--- config.mk ---
export PLATFORM = asap7
export DESIGN_NAME = exe_stage_flat
export DESIGN_NICKNAME = d
export VERILOG_FILES = /design/src/rtl/pipe_pkg.sv /design/src/rtl/exe_stage_if.sv /design/src/rtl/exe_mul_iter.sv /design/src/rtl/exe_stage.sv /design/src/flat_wrapper.sv
export SDC_FILE = /design/constraint.sdc
export NUM_CORES = 1
export LEC_CHECK = 0
export ABC_AREA = 0
export BUFFER_PORTS_ARGS = -buffer_cell BUFx3_ASAP7_75t_R
export CORE_AREA = 1.2 1.2 30.7 30.9
export CORNER = TC
export DETAILED_ROUTE_END_ITERATION = 7
export DIE_AREA = 0 0 31.9 32.1
export PLACE_DENSITY_LB_ADDON = 0.1
export SLEW_MARGIN = 20
export SYNTH_ARGS = -nofsm -noshare
export SYNTH_HDL_FRONTEND = slang
export SYNTH_SLANG_ARGS = --single-unit
--- constraint.sdc ---
# times in ps, capacitances in fF
create_clock -name clk -period 540 [get_ports clk]
set_input_delay 54 -clock clk [delete_from_list [all_inputs] [get_ports clk]]
set_output_delay 54 -clock clk [all_outputs]
set_load 2 [all_outputs]
--- src/rtl/pipe_pkg.sv ---
// Shared pipeline definitions: ALU opcodes, EXE FSM states and datapath select constants.
package pipe_pkg;

  localparam logic [3:0] AluNop = 4'd0;
  localparam logic [3:0] AluAdd = 4'd1;
  localparam logic [3:0] AluSub = 4'd2;
  localparam logic [3:0] AluAnd = 4'd3;
  localparam logic [3:0] AluOr  = 4'd4;
  localparam logic [3:0] AluXor = 4'd5;
  localparam logic [3:0] AluSll = 4'd6;
  localparam logic [3:0] AluSrl = 4'd7;
  localparam logic [3:0] AluSra = 4'd8;
  localparam logic [3:0] AluSlt = 4'd9;
  localparam logic [3:0] AluBeq = 4'd10;
  localparam logic [3:0] AluBne = 4'd11;
  localparam logic [3:0] AluMul = 4'd12;

  localparam logic [1:0] StIdle    = 2'd0;
  localparam logic [1:0] StMulBusy = 2'd1;
  localparam logic [1:0] StMulDone = 2'd2;

  localparam logic LwAluSrc     = 1'b0;
  localparam logic LwMemSrc     = 1'b1;
  localparam logic MvAluSrc     = 1'b0;
  localparam logic MvRegSrc     = 1'b1;
  localparam logic ReadDisable  = 1'b0;
  localparam logic WriteDisable = 1'b0;

endpackage

--- src/rtl/exe_stage_if.sv ---
// ID/EXE operand bundle in, EXE/MEM register and hazard/branch signals out.
interface exe_stage_if #(
  parameter int unsigned DATA_W = 32,
  parameter int unsigned ADDR_W = 32,
  parameter int unsigned CTRL_W = 4
);
  logic [ADDR_W-1:0] exe_pc_o;
  logic [ADDR_W-1:0] exe_branch_addr;
  logic [DATA_W-1:0] exe_reg1_o;
  logic [DATA_W-1:0] exe_reg2_o;
  logic [DATA_W-1:0] exe_sw_o;
  logic [DATA_W-1:0] exe_write_o;
  logic [CTRL_W-1:0] exe_aluctrl;
  logic              exe_lwsrc;
  logic              exe_movsrc;
  logic              exe_DM_read;
  logic              exe_DM_write;
  logic              flush;
  logic              stall_req;
  logic              branch_taken;
  logic [ADDR_W-1:0] branch_target;
  logic              mem_valid;
  logic [ADDR_W-1:0] mem_pc_o;
  logic [DATA_W-1:0] mem_alu_result;
  logic [DATA_W-1:0] mem_sw_o;
  logic [DATA_W-1:0] mem_write_o;
  logic              mem_lwsrc;
  logic              mem_DM_read;
  logic              mem_DM_write;

  modport master (
    output exe_pc_o, exe_branch_addr, exe_reg1_o, exe_reg2_o, exe_sw_o, exe_write_o,
           exe_aluctrl, exe_lwsrc, exe_movsrc, exe_DM_read, exe_DM_write, flush,
    input  stall_req, branch_taken, branch_target, mem_valid, mem_pc_o, mem_alu_result,
           mem_sw_o, mem_write_o, mem_lwsrc, mem_DM_read, mem_DM_write
  );

  modport slave (
    input  exe_pc_o, exe_branch_addr, exe_reg1_o, exe_reg2_o, exe_sw_o, exe_write_o,
           exe_aluctrl, exe_lwsrc, exe_movsrc, exe_DM_read, exe_DM_write, flush,
    output stall_req, branch_taken, branch_target, mem_valid, mem_pc_o, mem_alu_result,
           mem_sw_o, mem_write_o, mem_lwsrc, mem_DM_read, mem_DM_write
  );
endinterface

--- src/rtl/exe_mul_iter.sv ---
// Iterative shift-add multiplier: one partial product per cycle, low DATA_W bits kept.
module exe_mul_iter #(
  parameter int unsigned DATA_W     = 32,
  parameter int unsigned MUL_CYCLES = 32
) (
  input  logic              clk,
  input  logic              rst,
  input  logic              i_start,
  input  logic              i_abort,
  input  logic [DATA_W-1:0] i_mcand,
  input  logic [DATA_W-1:0] i_mplier,
  output logic              o_busy,
  output logic              o_done,
  output logic [DATA_W-1:0] o_product
);
  localparam int unsigned CntW = $clog2(MUL_CYCLES + 1);

  logic [DATA_W-1:0] r_mcand;
  logic [DATA_W-1:0] r_mplier;
  logic [DATA_W-1:0] r_acc;
  logic [CntW-1:0]   r_cnt;
  logic              r_busy;

  // High during the cycle that performs the final iteration.
  assign o_done    = r_busy && (r_cnt == CntW'(MUL_CYCLES - 1));
  assign o_busy    = r_busy;
  assign o_product = r_acc;

  always_ff @(posedge clk) begin
    if (rst) begin
      r_mcand  <= '0;
      r_mplier <= '0;
      r_acc    <= '0;
      r_cnt    <= '0;
      r_busy   <= 1'b0;
    end else if (i_abort) begin
      r_cnt  <= '0;
      r_busy <= 1'b0;
    end else if (i_start) begin
      r_mcand  <= i_mcand;
      r_mplier <= i_mplier;
      r_acc    <= '0;
      r_cnt    <= '0;
      r_busy   <= 1'b1;
    end else if (r_busy) begin
      if (r_mplier[0]) begin
        r_acc <= r_acc + r_mcand;
      end
      r_mcand  <= r_mcand << 1;
      r_mplier <= r_mplier >> 1;
      r_cnt    <= r_cnt + CntW'(1);
      if (o_done) begin
        r_busy <= 1'b0;
      end
    end
  end
endmodule

--- src/rtl/exe_stage.sv ---
// Execute stage: single-cycle ALU, branch resolve, multi-cycle multiply and EXE/MEM register.
module exe_stage
  import pipe_pkg::*;
#(
  parameter int unsigned DATA_W     = 32,
  parameter int unsigned ADDR_W     = 32,
  parameter int unsigned CTRL_W     = 4,
  parameter int unsigned MUL_CYCLES = 32
) (
  input logic       clk,
  input logic       rst,
  exe_stage_if.slave bus
);
  logic [1:0]        r_state;
  logic [1:0]        w_state_next;
  logic [CTRL_W-1:0] w_ctrl;
  logic              w_is_mul;
  logic              w_is_branch;
  logic              w_idle;
  logic              w_busy_st;
  logic              w_mul_start;
  logic              w_mul_abort;
  logic              w_mul_busy;
  logic              w_mul_done;
  logic [DATA_W-1:0] w_product;
  logic [DATA_W-1:0] w_alu;
  logic [DATA_W-1:0] w_result;
  logic              w_branch_cond;
  logic              w_stall;
  logic              w_bubble;

  logic              r_mem_valid;
  logic [ADDR_W-1:0] r_mem_pc;
  logic [DATA_W-1:0] r_mem_result;
  logic [DATA_W-1:0] r_mem_sw;
  logic [DATA_W-1:0] r_mem_write;
  logic              r_mem_lwsrc;
  logic              r_mem_rd;
  logic              r_mem_wr;

  assign w_ctrl      = bus.exe_aluctrl;
  assign w_is_mul    = (w_ctrl == CTRL_W'(AluMul));
  assign w_is_branch = (w_ctrl == CTRL_W'(AluBeq)) || (w_ctrl == CTRL_W'(AluBne));
  assign w_idle      = (r_state == StIdle);
  assign w_busy_st   = (r_state == StMulBusy);
  assign w_mul_start = !rst && w_idle && w_is_mul && !bus.flush;
  assign w_mul_abort = w_busy_st && bus.flush;

  // Reset and flush both drop the stall combinationally so the hazard unit never sees a stale hold.
  assign w_stall  = !rst && !bus.flush && ((w_idle && w_is_mul) || (w_busy_st && w_mul_busy));
  assign w_bubble = w_stall || bus.flush;

  exe_mul_iter #(
    .DATA_W    (DATA_W),
    .MUL_CYCLES(MUL_CYCLES)
  ) u_mul (
    .clk      (clk),
    .rst      (rst),
    .i_start  (w_mul_start),
    .i_abort  (w_mul_abort),
    .i_mcand  (bus.exe_reg1_o),
    .i_mplier (bus.exe_reg2_o),
    .o_busy   (w_mul_busy),
    .o_done   (w_mul_done),
    .o_product(w_product)
  );

  always_comb begin
    w_state_next = r_state;
    case (r_state)
      StIdle:    if (w_mul_start) w_state_next = StMulBusy;
      StMulBusy: begin
        if (bus.flush)      w_state_next = StIdle;
        else if (w_mul_done) w_state_next = StMulDone;
      end
      StMulDone: w_state_next = StIdle;
      default:   w_state_next = StIdle;
    endcase
  end

  always_ff @(posedge clk) begin
    if (rst) r_state <= StIdle;
    else     r_state <= w_state_next;
  end

  always_comb begin
    w_alu         = '0;
    w_branch_cond = 1'b0;
    case (w_ctrl)
      CTRL_W'(AluAdd): w_alu = bus.exe_reg1_o + bus.exe_reg2_o;
      CTRL_W'(AluSub): w_alu = bus.exe_reg1_o - bus.exe_reg2_o;
      CTRL_W'(AluAnd): w_alu = bus.exe_reg1_o & bus.exe_reg2_o;
      CTRL_W'(AluOr):  w_alu = bus.exe_reg1_o | bus.exe_reg2_o;
      CTRL_W'(AluXor): w_alu = bus.exe_reg1_o ^ bus.exe_reg2_o;
      CTRL_W'(AluSll): w_alu = bus.exe_reg1_o << bus.exe_reg2_o[4:0];
      CTRL_W'(AluSrl): w_alu = bus.exe_reg1_o >> bus.exe_reg2_o[4:0];
      CTRL_W'(AluSra): w_alu = $unsigned($signed(bus.exe_reg1_o) >>> bus.exe_reg2_o[4:0]);
      CTRL_W'(AluSlt): w_alu = {{(DATA_W-1){1'b0}},
                                ($signed(bus.exe_reg1_o) < $signed(bus.exe_reg2_o))};
      CTRL_W'(AluBeq): w_branch_cond = (bus.exe_reg1_o == bus.exe_reg2_o);
      CTRL_W'(AluBne): w_branch_cond = (bus.exe_reg1_o != bus.exe_reg2_o);
      default:         w_alu = '0;
    endcase
  end

  always_comb begin
    if (r_state == StMulDone)          w_result = w_product;
    else if (bus.exe_movsrc == MvRegSrc) w_result = bus.exe_reg2_o;
    else                               w_result = w_alu;
  end

  always_ff @(posedge clk) begin
    if (rst) begin
      r_mem_valid  <= 1'b0;
      r_mem_pc     <= '0;
      r_mem_result <= '0;
      r_mem_sw     <= '0;
      r_mem_write  <= '0;
      r_mem_lwsrc  <= LwAluSrc;
      r_mem_rd     <= ReadDisable;
      r_mem_wr     <= WriteDisable;
    end else begin
      r_mem_pc    <= bus.exe_pc_o;
      r_mem_sw    <= bus.exe_sw_o;
      r_mem_write <= bus.exe_write_o;
      r_mem_lwsrc <= bus.exe_lwsrc;
      if (w_bubble) begin
        r_mem_valid  <= 1'b0;
        r_mem_result <= '0;
        r_mem_rd     <= ReadDisable;
        r_mem_wr     <= WriteDisable;
      end else begin
        r_mem_valid  <= 1'b1;
        r_mem_result <= w_result;
        r_mem_rd     <= w_is_branch ? ReadDisable : bus.exe_DM_read;
        r_mem_wr     <= w_is_branch ? WriteDisable : bus.exe_DM_write;
      end
    end
  end

  assign bus.stall_req      = w_stall;
  assign bus.branch_taken   = !rst && w_idle && !bus.flush && w_branch_cond;
  assign bus.branch_target  = bus.exe_branch_addr;
  assign bus.mem_valid      = r_mem_valid;
  assign bus.mem_pc_o       = r_mem_pc;
  assign bus.mem_alu_result = r_mem_result;
  assign bus.mem_sw_o       = r_mem_sw;
  assign bus.mem_write_o    = r_mem_write;
  assign bus.mem_lwsrc      = r_mem_lwsrc;
  assign bus.mem_DM_read    = r_mem_rd;
  assign bus.mem_DM_write   = r_mem_wr;
endmodule

--- src/flat_wrapper.sv ---
// flat-port wrapper written by rule: the top's interface ports become plain ports
module exe_stage_flat import pipe_pkg::*;
#(
  parameter int unsigned DATA_W     = 32,
  parameter int unsigned ADDR_W     = 32,
  parameter int unsigned CTRL_W     = 4,
  parameter int unsigned MUL_CYCLES = 32
)
  (clk, rst, bus_exe_pc_o, bus_exe_branch_addr, bus_exe_reg1_o, bus_exe_reg2_o, bus_exe_sw_o, bus_exe_write_o, bus_exe_aluctrl, bus_exe_lwsrc, bus_exe_movsrc, bus_exe_DM_read, bus_exe_DM_write, bus_flush, bus_stall_req, bus_branch_taken, bus_branch_target, bus_mem_valid, bus_mem_pc_o, bus_mem_alu_result, bus_mem_sw_o, bus_mem_write_o, bus_mem_lwsrc, bus_mem_DM_read, bus_mem_DM_write);
  exe_stage_if #(.DATA_W(DATA_W), .ADDR_W(ADDR_W), .CTRL_W(CTRL_W)) bus_i ();
  input logic clk;
  input logic rst;
  input wire logic [$bits(bus_i.exe_pc_o)-1:0] bus_exe_pc_o;
  input wire logic [$bits(bus_i.exe_branch_addr)-1:0] bus_exe_branch_addr;
  input wire logic [$bits(bus_i.exe_reg1_o)-1:0] bus_exe_reg1_o;
  input wire logic [$bits(bus_i.exe_reg2_o)-1:0] bus_exe_reg2_o;
  input wire logic [$bits(bus_i.exe_sw_o)-1:0] bus_exe_sw_o;
  input wire logic [$bits(bus_i.exe_write_o)-1:0] bus_exe_write_o;
  input wire logic [$bits(bus_i.exe_aluctrl)-1:0] bus_exe_aluctrl;
  input wire logic [$bits(bus_i.exe_lwsrc)-1:0] bus_exe_lwsrc;
  input wire logic [$bits(bus_i.exe_movsrc)-1:0] bus_exe_movsrc;
  input wire logic [$bits(bus_i.exe_DM_read)-1:0] bus_exe_DM_read;
  input wire logic [$bits(bus_i.exe_DM_write)-1:0] bus_exe_DM_write;
  input wire logic [$bits(bus_i.flush)-1:0] bus_flush;
  output wire logic [$bits(bus_i.stall_req)-1:0] bus_stall_req;
  output wire logic [$bits(bus_i.branch_taken)-1:0] bus_branch_taken;
  output wire logic [$bits(bus_i.branch_target)-1:0] bus_branch_target;
  output wire logic [$bits(bus_i.mem_valid)-1:0] bus_mem_valid;
  output wire logic [$bits(bus_i.mem_pc_o)-1:0] bus_mem_pc_o;
  output wire logic [$bits(bus_i.mem_alu_result)-1:0] bus_mem_alu_result;
  output wire logic [$bits(bus_i.mem_sw_o)-1:0] bus_mem_sw_o;
  output wire logic [$bits(bus_i.mem_write_o)-1:0] bus_mem_write_o;
  output wire logic [$bits(bus_i.mem_lwsrc)-1:0] bus_mem_lwsrc;
  output wire logic [$bits(bus_i.mem_DM_read)-1:0] bus_mem_DM_read;
  output wire logic [$bits(bus_i.mem_DM_write)-1:0] bus_mem_DM_write;
  assign bus_i.exe_pc_o = bus_exe_pc_o;
  assign bus_i.exe_branch_addr = bus_exe_branch_addr;
  assign bus_i.exe_reg1_o = bus_exe_reg1_o;
  assign bus_i.exe_reg2_o = bus_exe_reg2_o;
  assign bus_i.exe_sw_o = bus_exe_sw_o;
  assign bus_i.exe_write_o = bus_exe_write_o;
  assign bus_i.exe_aluctrl = bus_exe_aluctrl;
  assign bus_i.exe_lwsrc = bus_exe_lwsrc;
  assign bus_i.exe_movsrc = bus_exe_movsrc;
  assign bus_i.exe_DM_read = bus_exe_DM_read;
  assign bus_i.exe_DM_write = bus_exe_DM_write;
  assign bus_i.flush = bus_flush;
  assign bus_stall_req = bus_i.stall_req;
  assign bus_branch_taken = bus_i.branch_taken;
  assign bus_branch_target = bus_i.branch_target;
  assign bus_mem_valid = bus_i.mem_valid;
  assign bus_mem_pc_o = bus_i.mem_pc_o;
  assign bus_mem_alu_result = bus_i.mem_alu_result;
  assign bus_mem_sw_o = bus_i.mem_sw_o;
  assign bus_mem_write_o = bus_i.mem_write_o;
  assign bus_mem_lwsrc = bus_i.mem_lwsrc;
  assign bus_mem_DM_read = bus_i.mem_DM_read;
  assign bus_mem_DM_write = bus_i.mem_DM_write;
  exe_stage #(.DATA_W(DATA_W), .ADDR_W(ADDR_W), .CTRL_W(CTRL_W), .MUL_CYCLES(MUL_CYCLES)) u_core (.clk(clk), .rst(rst), .bus(bus_i));
endmodule
==> flow_summary.ini, run 1 <==
[run_status]
status = completed

[synthesis]
synth_adder_area_share = 0.0400
syn_area_um2 = 319
yosysWarningCount = 1
synth-xor-area-share = 0.0588
synthSimpleGateAreaFrac = 0.230
ys.flop_type = DFFHQNx1
post-synth-top-count-cell = INVx1
synth_cells = 2792
synth.area.top_cells = DFFHQNx1 22%, OA211x2 7.9%, AO21x1 7.2%, AND2x2 6.6%, BUFx2 5.8%
yosysTopAreaCellShare = 0.217
syn_nets = 2999
synth_comb_area_leader = compound AO/OA/AOI/OAI gates
synth_compound_area_frac = 0.349
yosysSeqAreaShare = 0.217
synth.largest_area_cell = DFFHQNx1
avgSynthCellArea_um2 = 0.114
async_flop_share = 0
synth-seq-cells = 237
synthTopCellsByCount = 288 x INVx1, 261 x AO21x1, 254 x BUFx2
yosysUniqueCellTypes = 45

[timing]
fin_crit_sh = 0.971
worst_slew_pin_slew_ps = 236
max_freq_mhz = 1910
setup_viol = 0
min_period_ps = 524
hold_viol = 0
skew_ps = 9.90
grt_setup_unrepaired = no
report.final.slew_viol_count = 0
holdWs_ps = 4.81
slew_headroom = 0.262

[power_and_ir_drop]
powerDensity_mw_per_mm2 = 4210
p_leak_nw = 340
internal_power_mw = 1.06
p_clk_frac = 0.288
power.switching_uw = 506
share_comb_of_total_power = 0.362
peakVddDrop_mv = 2.51
power_switching_share = 0.322
p_seq_frac = 0.350

[cts]
clkSinkCount = 237
ctsResizeCount = 0
post-cts-setup-buffers = 0
cts_tree = done
cts-htree-levels = 1
clk_path_buf_depth = 3
root_buffer = BUFx8
clk_pin_slew_ps = 17
cts_inserted_buffers = 16
cts_hold_buffers = 181
insertion_delay_ps = 87

[detailed_routing]
vias_per_cell = 8.38
drtIter0Drc = 833
post_drt_wl_per_cell_um = 3.36
dr.pass1.iters = 4
postRouteAntennaNets = 0
drcViolationCount = 0
vias = 29464
postRouteWirelength_um = 11800

[global_routing]
grt_util_all_layers = 0.132
grt_pass1_vias = 25863
grt_max_degree = 78
grt_pass1_wl_um = 16600
grt_overflow_total = 0

[worst_setup_path]
cp.arrival_ps = 602
critPathCaptureType = flop
reg2reg_to = u_core.bus.mem_alu_result[27]$_SDFF_PP0_
crit_required_ps = 618
r2r_start = u_core.r_state[1]$_SDFFE_PP0P_
r2r_cells = 9
cp_max_fo = 5
startpoint_type = input port
r2r_slack_ps = 67
worstSetupPathType = input port to flop

[worst_hold_path]
hold_class = input port to flop
holdPathEnd = u_core.bus.mem_write_o[24]$_SDFF_PP0_
hold_start = bus_exe_write_o[24]
holdPathStages = 3

[die]
rows = 109
die_h_um = 32.1
dieWidth_um = 31.9
start_util = 0.369
core_area_um2 = 866
die-area_mm2 = 0.00102
io_pins = 369

[placed_design]
io_buffers = 304
gp_congestion = 0.632
dp_cells = 3295
hpwl_um = 9190

[layout]
final_util = 0.430
drive_gt1_frac = 0.512
fin_cells = 3517
final_nets = 3441
syn_to_final_growth_pct = 16.7
antenna_cells = 0
final.fill_count = 4435

[job]
cap_violations = 0
## logic make-up (layout without fill, tap and decap cells)
group	Yosys count	count (layout)
AO/OA/AOI/OAI	956	956
XOR/XNOR	117	117
adder cells (fa/ha/maj)	95	95
buffers and inverters	569	1021
flip-flops	237	237
AND/OR/NAND/NOR	818	818
## sequential cells by signal, summed over array words and instances (netlist names)
name / count
u_core.bus.mem_DM_read: 1
u_core.bus.mem_DM_write: 1
u_core.bus.mem_alu_result: 32
u_core.bus.mem_lwsrc: 1
u_core.bus.mem_pc_o: 32
u_core.bus.mem_sw_o: 32
u_core.bus.mem_valid: 1
u_core.bus.mem_write_o: 32
u_core.r_state: 2
u_core.u_mul.o_busy: 1
u_core.u_mul.o_product: 32
u_core.u_mul.r_cnt: 6
u_core.u_mul.r_mcand: 32
u_core.u_mul.r_mplier: 32
## power by group through the flow
stage                     Combinational [mW]  Clock, mW  Sequential [mW]
after detailed placement               0.536          0            0.567
after global placement                 0.535          0            0.567
after CTS                              0.560      0.458            0.551
after floorplan                        0.397          0            0.562
final                                  0.568      0.452            0.550
after global routing                   0.586      0.474            0.550
## worst max-delay path by stage
stage	from	to	slack (ps)	depth (start not counted)
after detailed placement	bus_exe_reg1_o[2]	u_core.bus.mem_alu_result[0]$_SDFF_PP0_	-63	19
after global placement	bus_exe_reg1_o[2]	u_core.bus.mem_alu_result[0]$_SDFF_PP0_	-61	19
after global routing	bus_exe_reg1_o[2]	u_core.bus.mem_alu_result[0]$_SDFF_PP0_	14	19
final	bus_exe_reg1_o[2]	u_core.bus.mem_alu_result[0]$_SDFF_PP0_	16	19
after floorplan	bus_exe_reg1_o[2]	u_core.bus.mem_alu_result[0]$_SDFF_PP0_	-34	19
after CTS	bus_exe_reg1_o[2]	u_core.bus.mem_alu_result[0]$_SDFF_PP0_	28	19
## placed cells by master, fill, tap and decap left out, drive strengths merged, types with 16 or more instances in the layout
master and instances:
OA22 18, NAND2 155, OA21 154, OA211 215, AO221 43, AOI21 56, AND2 242, AO32 19
AOI211 82, NOR2 69, OR4 31, OR3 150, OAI22 16, AND3 65, BUF 720, OAI21 54
MAJ 91, XOR2 69, OR2 61, AO21 261, AND4 23, DFFHQN 237, XNOR2 48, INV 299
## per-stage QoR
stage                     cell area, um^2  setup WS, ps  total power [mW]  TNS (ps)
after floorplan                       320         -34.0             0.959     -61.1
after global placement                351         -61.4              1.10      -136
after detailed placement              351         -62.7              1.10      -168
after CTS                             372          27.9              1.57         0
after global routing                  373          13.7              1.61         0
final                                 373          15.6              1.57         0
## critical path: stages
cell and delay [ps]:
BUFx3 19, INVx8 9, AO221x1 33, OA211x2 44, OA31x2 35, OA211x2 40, OA211x2 37, OA21x2 28
OR3x1 26, OA211x2 37, MAJx2 33, FAx1 24, OR5x1 29, OA211x2 30, NAND2x1 9, AO221x1 30
OA211x2 35, AO21x1 23, AND2x2 20
## metal layers
layer  routed length (um)  GRT usage  up-vias
M5                    328     0.0228        8
M2                   4410      0.306    16329
M1                      -          -    10629
M7                      0          0        -
M6                      0   0.000243        0
M4                   1500     0.0434      288
M3                   5580      0.267     2210
## layout make-up
| type | count | area, um^2 | area share |
|---|---|---|---|
| Clock buffer | 22 | 5.96 | 0.0160 |
| Sequential cell | 237 | 69.1 | 0.185 |
| Multi-Input combinational cell | 1986 | 216 | 0.580 |
| Inverter | 295 | 13.2 | 0.0355 |
| Timing Repair Buffer | 698 | 58.9 | 0.158 |
| Clock inverter | 6 | 1.18 | 0.00317 |
| Tap cell | 273 | 7.96 | 0.0214 |
Note: power is estimated with default switching activity, not from simulation.
==> run 2, diff against run 1 <==
Settings changed: CORE_AREA 1.2 1.2 30.7 30.9 to 1 1 30.5 30.7, DIE_AREA 0 0 31.9 32.1 to 0 0 31.5 31.7, HOLD_SLACK_MARGIN set to 10.0, REMOVE_ABC_BUFFERS set to 1.
==> flow_summary.ini, run 2 (synthesis results as in run 1) <==
[run_status]
status = finished with violations
violations = max-slew violations, negative setup slack

[layout]
multi_input_area_um2 = 216
final_util = 0.434
mostFrequentLayoutCells = 488 x BUFx3, 285 x INVx1, 260 x AO21x1
mostFrequentLayoutCell = BUFx3
final_nets = 3478
regArea_um2 = 69.1
syn_to_final_growth_pct = 17.8
antenna_cells = 0
drive_gt1_frac = 0.518
final.fill_count = 4480

[global_routing]
grt_max_degree = 142
grt_pass1_wl_um = 16200
grt_util_all_layers = 0.132
grt_overflow_total = 0
grt_pass1_vias = 25840

[worst_setup_path]
max_stage_delay_ps = 88
worstSetupPathType = input port to flop
cp_max_fo = 141
reg2reg_to = u_core.u_mul.o_product[28]$_SDFFE_PP0P_
r2r_cells = 12
crit_chain = BUFx3 -> BUFx3 -> BUFx10 -> NAND2x1 -> OA21x2 -> AO21x1 -> AO21x1 -> BUFx3 -> OR4x1 -> INVx1 -> OR4x1 -> OR4x1 -> OA211x2 -> OA21x2
cp.arrival_ps = 649
crit_required_ps = 620
r2r_slack_ps = 83
slowest_stage = NAND2x1
startpoint_type = input port
critPathCaptureType = flop
r2r_start = u_core.u_mul.r_mcand[0]$_SDFFE_PP0P_

[timing]
fin_crit_sh = 1.05
skew_ps = 9.07
worst_slew_pin_slew_ps = 473
slew_headroom = -0.477
final.setup.worst_slack_ps = -29.1
setup_viol = 11
min_period_ps = 569
holdWs_ps = 16.0
max_freq_mhz = 1760
report.final.slew_viol_count = 89
grt_setup_unrepaired = no
hold_viol = 0

[power_and_ir_drop]
power.switching_uw = 514
share_comb_of_total_power = 0.362
p_clk_frac = 0.292
p_leak_nw = 344
p_seq_frac = 0.347
powerDensity_mw_per_mm2 = 4210
power_switching_share = 0.324
internal_power_mw = 1.07
peakVddDrop_mv = 1.90
totalPowerFinal_mw = 1.58

[die]
die_h_um = 31.7
die-area_um2 = 999
start_util = 0.369
core_area_um2 = 866
rows = 109
dieWidth_um = 31.5
io_pins = 369

[cts]
clk_path_buf_depth = 3
post-cts-setup-buffers = 0
clk_pin_slew_ps = 17
root_buffer = BUFx8
insertion_delay_ps = 89
cts_tree = done
cts-htree-levels = 1
clkSinkCount = 237
cts_inserted_buffers = 17

[detailed_routing]
vias_per_cell = 8.23
postRouteAntennaNets = 0
drcViolationCount = 0
postRouteWirelength_um = 11400
post_drt_wl_per_cell_um = 3.22
drtIter0Drc = 567
dr.pass1.iters = 6
vias = 29248

[worst_hold_path]
holdPathEnd = u_core.bus.mem_pc_o[29]$_SDFF_PP0_
hold_start = bus_exe_pc_o[29]
holdPathStages = 4
hold_class = input port to flop

[placed_design]
gp_congestion = 0.655
hpwl_um = 8620
io_buffers = 304

[job]
cap_violations = 0
==> run 2: changes by cell type in the layout (fill, tap and decap cells not counted), moves of 2 or more <==
cell / delta
INVx5: -2
BUFx3: -5
BUFx6f: +2
BUFx2: +37
INVx6: +2
BUFx16f: +2
==> run 2: power by group through the flow <==
stage | sequential [mW] | clock [mW] | combinational, mW
final | 0.549 | 0.462 | 0.573
after global routing | 0.549 | 0.482 | 0.588
after CTS | 0.550 | 0.467 | 0.563
after detailed placement | 0.566 | 0 | 0.533
after global placement | 0.566 | 0 | 0.533
after floorplan | 0.564 | 0 | 0.340
==> run 2: layer usage <==
layer	wire length (um)	global-route usage
M2	4430	0.310
M3	5490	0.272
M4	1200	0.0322
M5	276	0.0195
M6	40	0.00470
M7	0	0
==> run 2: layout make-up <==
cell class                      instances  share of cell area
Tap cell                              273              0.0212
Timing Repair Buffer                  734               0.166
Clock buffer                           22              0.0157
Clock inverter                          7             0.00337
Sequential cell                       237               0.184
Inverter                              295              0.0350
Multi-Input combinational cell       1986               0.575
==> run 2: worst max path at each step <==
stage / from / endpoint / depth (start not counted) / slack (ps)
after floorplan: u_core.r_state[0]$_SDFFE_PP0P_ / u_core.u_mul.o_product[22]$_SDFFE_PP0P_ / 8 / -541
after global placement: bus_exe_reg1_o[2] / u_core.bus.mem_alu_result[0]$_SDFF_PP0_ / 19 / -63
after detailed placement: bus_exe_reg1_o[2] / u_core.bus.mem_alu_result[0]$_SDFF_PP0_ / 19 / -64
after CTS: bus_exe_reg1_o[2] / u_core.bus.mem_alu_result[0]$_SDFF_PP0_ / 19 / 26
after global routing: bus_exe_reg1_o[2] / u_core.bus.mem_alu_result[0]$_SDFF_PP0_ / 19 / 13
final: bus_exe_reg2_o[0] / u_core.bus.mem_alu_result[6]$_SDFF_PP0_ / 14 / -29
==> run 2: timing repair <==
action,in CTS,in global routing
hold buffers,230,0
gates resized for setup,0,0
endpoints found under the hold margin,111,0
==> run 2: worst max-delay path, delay by kind of cell <==
kind	cells	cell delay, ps
and+or+nand+nor	4	183
AOI/OAI and AO/OA	5	165
buffers and inverters	5	98
==> run 2: stage by stage <==
step	setup TNS [ps]	instances	area [um^2]	worst slack, ps
detailed placement	-171	3293	351	-63.5
CTS	0	3552	375	25.9
global route	0	3554	376	13.1
global placement	-151	3293	351	-62.9
finish	-144	3554	376	-29.1
floorplan	-43228	2518	298	-541
==> run 3, diff against run 2 <==
Settings changed: PLACE_DENSITY set to 0.63, PLACE_DENSITY_LB_ADDON 0.1 to not set.
==> flow_summary.ini, run 3 (synthesis results as in run 1) <==
[placed_design]
gp_congestion = 0.684
hpwl_um = 8210
io_buffers = 304
postPlaceCellArea_um2 = 351
dpl_worst_slack_ps = -67.5

[die]
die-area_um2 = 999
core_area_um2 = 866
dieWidth_um = 31.5
rows = 109
die_h_um = 31.7
start_util = 0.369
io_pins = 369

[detailed_routing]
dr.pass1.iters = 6
drtIter0Drc = 764
vias_per_cell = 8.25
postRouteAntennaNets = 0
postRouteWirelength_um = 10900
vias = 29138
drcViolationCount = 0
post_drt_wl_per_cell_um = 3.07

[global_routing]
grtUsagem3 = 0.257
m4_usage = 0.0381
grt_pass1_vias = 25392
grt_overflow_total = 0
grt_max_degree = 141
grt_use_m2 = 0.284
grt_pass1_wl_um = 15500
grt_util_all_layers = 0.125
busiest_layer = M2

[timing]
worst_slew_pin_slew_ps = 300
hold_viol = 0
fin_crit_sh = 0.978
min_period_ps = 528
slew_headroom = 0.0637
holdWs_ps = 15.5
final.setup.worst_slack_ps = 11.9
setup_viol = 0
grt_setup_unrepaired = no
skew_ps = 8.90
report.final.slew_viol_count = 0
max_freq_mhz = 1890

[cts]
cts_tree = done
ctsResizeCount = 0
cts_hold_buffers = 215
cts-htree-levels = 1
cts_inserted_buffers = 16
clk_path_buf_depth = 3
post-cts-setup-buffers = 0
clk_pin_slew_ps = 19
clkSinkCount = 237
insertion_delay_ps = 88
root_buffer = BUFx8

[layout]
final_nets = 3456
mostFrequentLayoutCell = BUFx3
antenna_cells = 0
syn_to_final_growth_pct = 17.2
drive_gt1_frac = 0.514
fin_area_um2 = 374
mostFrequentLayoutCells = 481 x BUFx3, 285 x INVx1, 260 x AO21x1

[run_status]
status = completed

[worst_setup_path]
startpoint_type = input port
cp_max_fo = 5
worstSetupPathType = input port to flop
critPathCaptureType = flop
crit_required_ps = 620
cp.arrival_ps = 608

[job]
cap_violations = 0

[power_and_ir_drop]
p_leak_nw = 342
peakVddDrop_mv = 1.98
powerDensity_mw_per_mm2 = 4180

[worst_hold_path]
hold_class = input port to flop
==> run 3: changes by cell type in the layout (fill, tap and decap cells not counted), sizes merged <==
cell,change
BUF,-21
INV,-2
==> run 3: power breakdown <==
part,switching (mW),total (mW),internal [mW],leakage [nW]
registers,0.0105,0.549,0.539,53.0
clock network,0.210,0.448,0.238,10.0
logic,0.280,0.566,0.286,279
total,0.500,1.56,1.06,342
==> run 3: layout make-up <==
type / instances / area, um^2
tap: 273 / 7.96
multi-input combinational: 1986 / 216
sequential: 237 / 69.1
timing repair buffer: 713 / 60.7
clock buffer: 22 / 5.92
fill: 4515 / 492
inverter: 295 / 13.2
clock inverter: 5 / 1.06
==> run 3: metal layers <==
layer | share of wire | up-vias | wire length (um)
M1 | - | 10657 | -
M3 | 0.48 | 2240 | 5210
M4 | 0.13 | 303 | 1410
M7 | 0 | - | 0
M2 | 0.36 | 15897 | 3860
M6 | 0.0041 | 0 | 45
M5 | 0.031 | 41 | 336
==> run 3: path summary, 6_finish.rpt <==
| check | startpoint | endpoint | slack [ps] | cells past startpoint |
|---|---|---|---|---|
| max reg2reg | u_core.r_state[1]$_SDFFE_PP0P_ | u_core.bus.mem_alu_result[27]$_SDFF_PP0_ | 64 | 9 |
| min reg2reg | u_core.u_mul.r_mplier[9]$_SDFFE_PP0P_ | u_core.u_mul.r_mplier[9]$_SDFFE_PP0P_ | 58 | 1 |
| min | bus_exe_reg2_o[31] | u_core.bus.mem_alu_result[31]$_SDFF_PP0_ | 16 | 4 |
| max | bus_exe_reg1_o[2] | u_core.bus.mem_alu_result[0]$_SDFF_PP0_ | 12 | 19 |
==> run 3: critical path, cell delays in order <==
cell and delay [ps]:
BUFx3 19, INVx8 8, AO221x1 32, OA211x2 45
OA31x2 30, OA211x2 38, OA211x2 39, OA21x2 27
OR3x1 30, OA211x2 39, MAJx2 31, FAx1 30
OR5x1 34, OA211x2 28, NAND2x1 9, AO221x1 31
OA211x2 37, AO21x1 23, AND2x2 20
==> run 3: through the flow <==
| step | util | TNS [ps] | cells | total power [mW] |
|---|---|---|---|---|
| 6_report | 0.432 | 0 | 3531 | 1.56 |
| 2_1_floorplan | - | -43228 | 2518 | 0.904 |
| 3_3_place_gp | 0.405 | -141 | 3288 | 1.09 |
| 3_5_place_dp | 0.405 | -161 | 3288 | 1.09 |
| 5_1_grt | 0.432 | 0 | 3531 | 1.60 |
| 4_1_cts | 0.431 | 0 | 3530 | 1.56 |
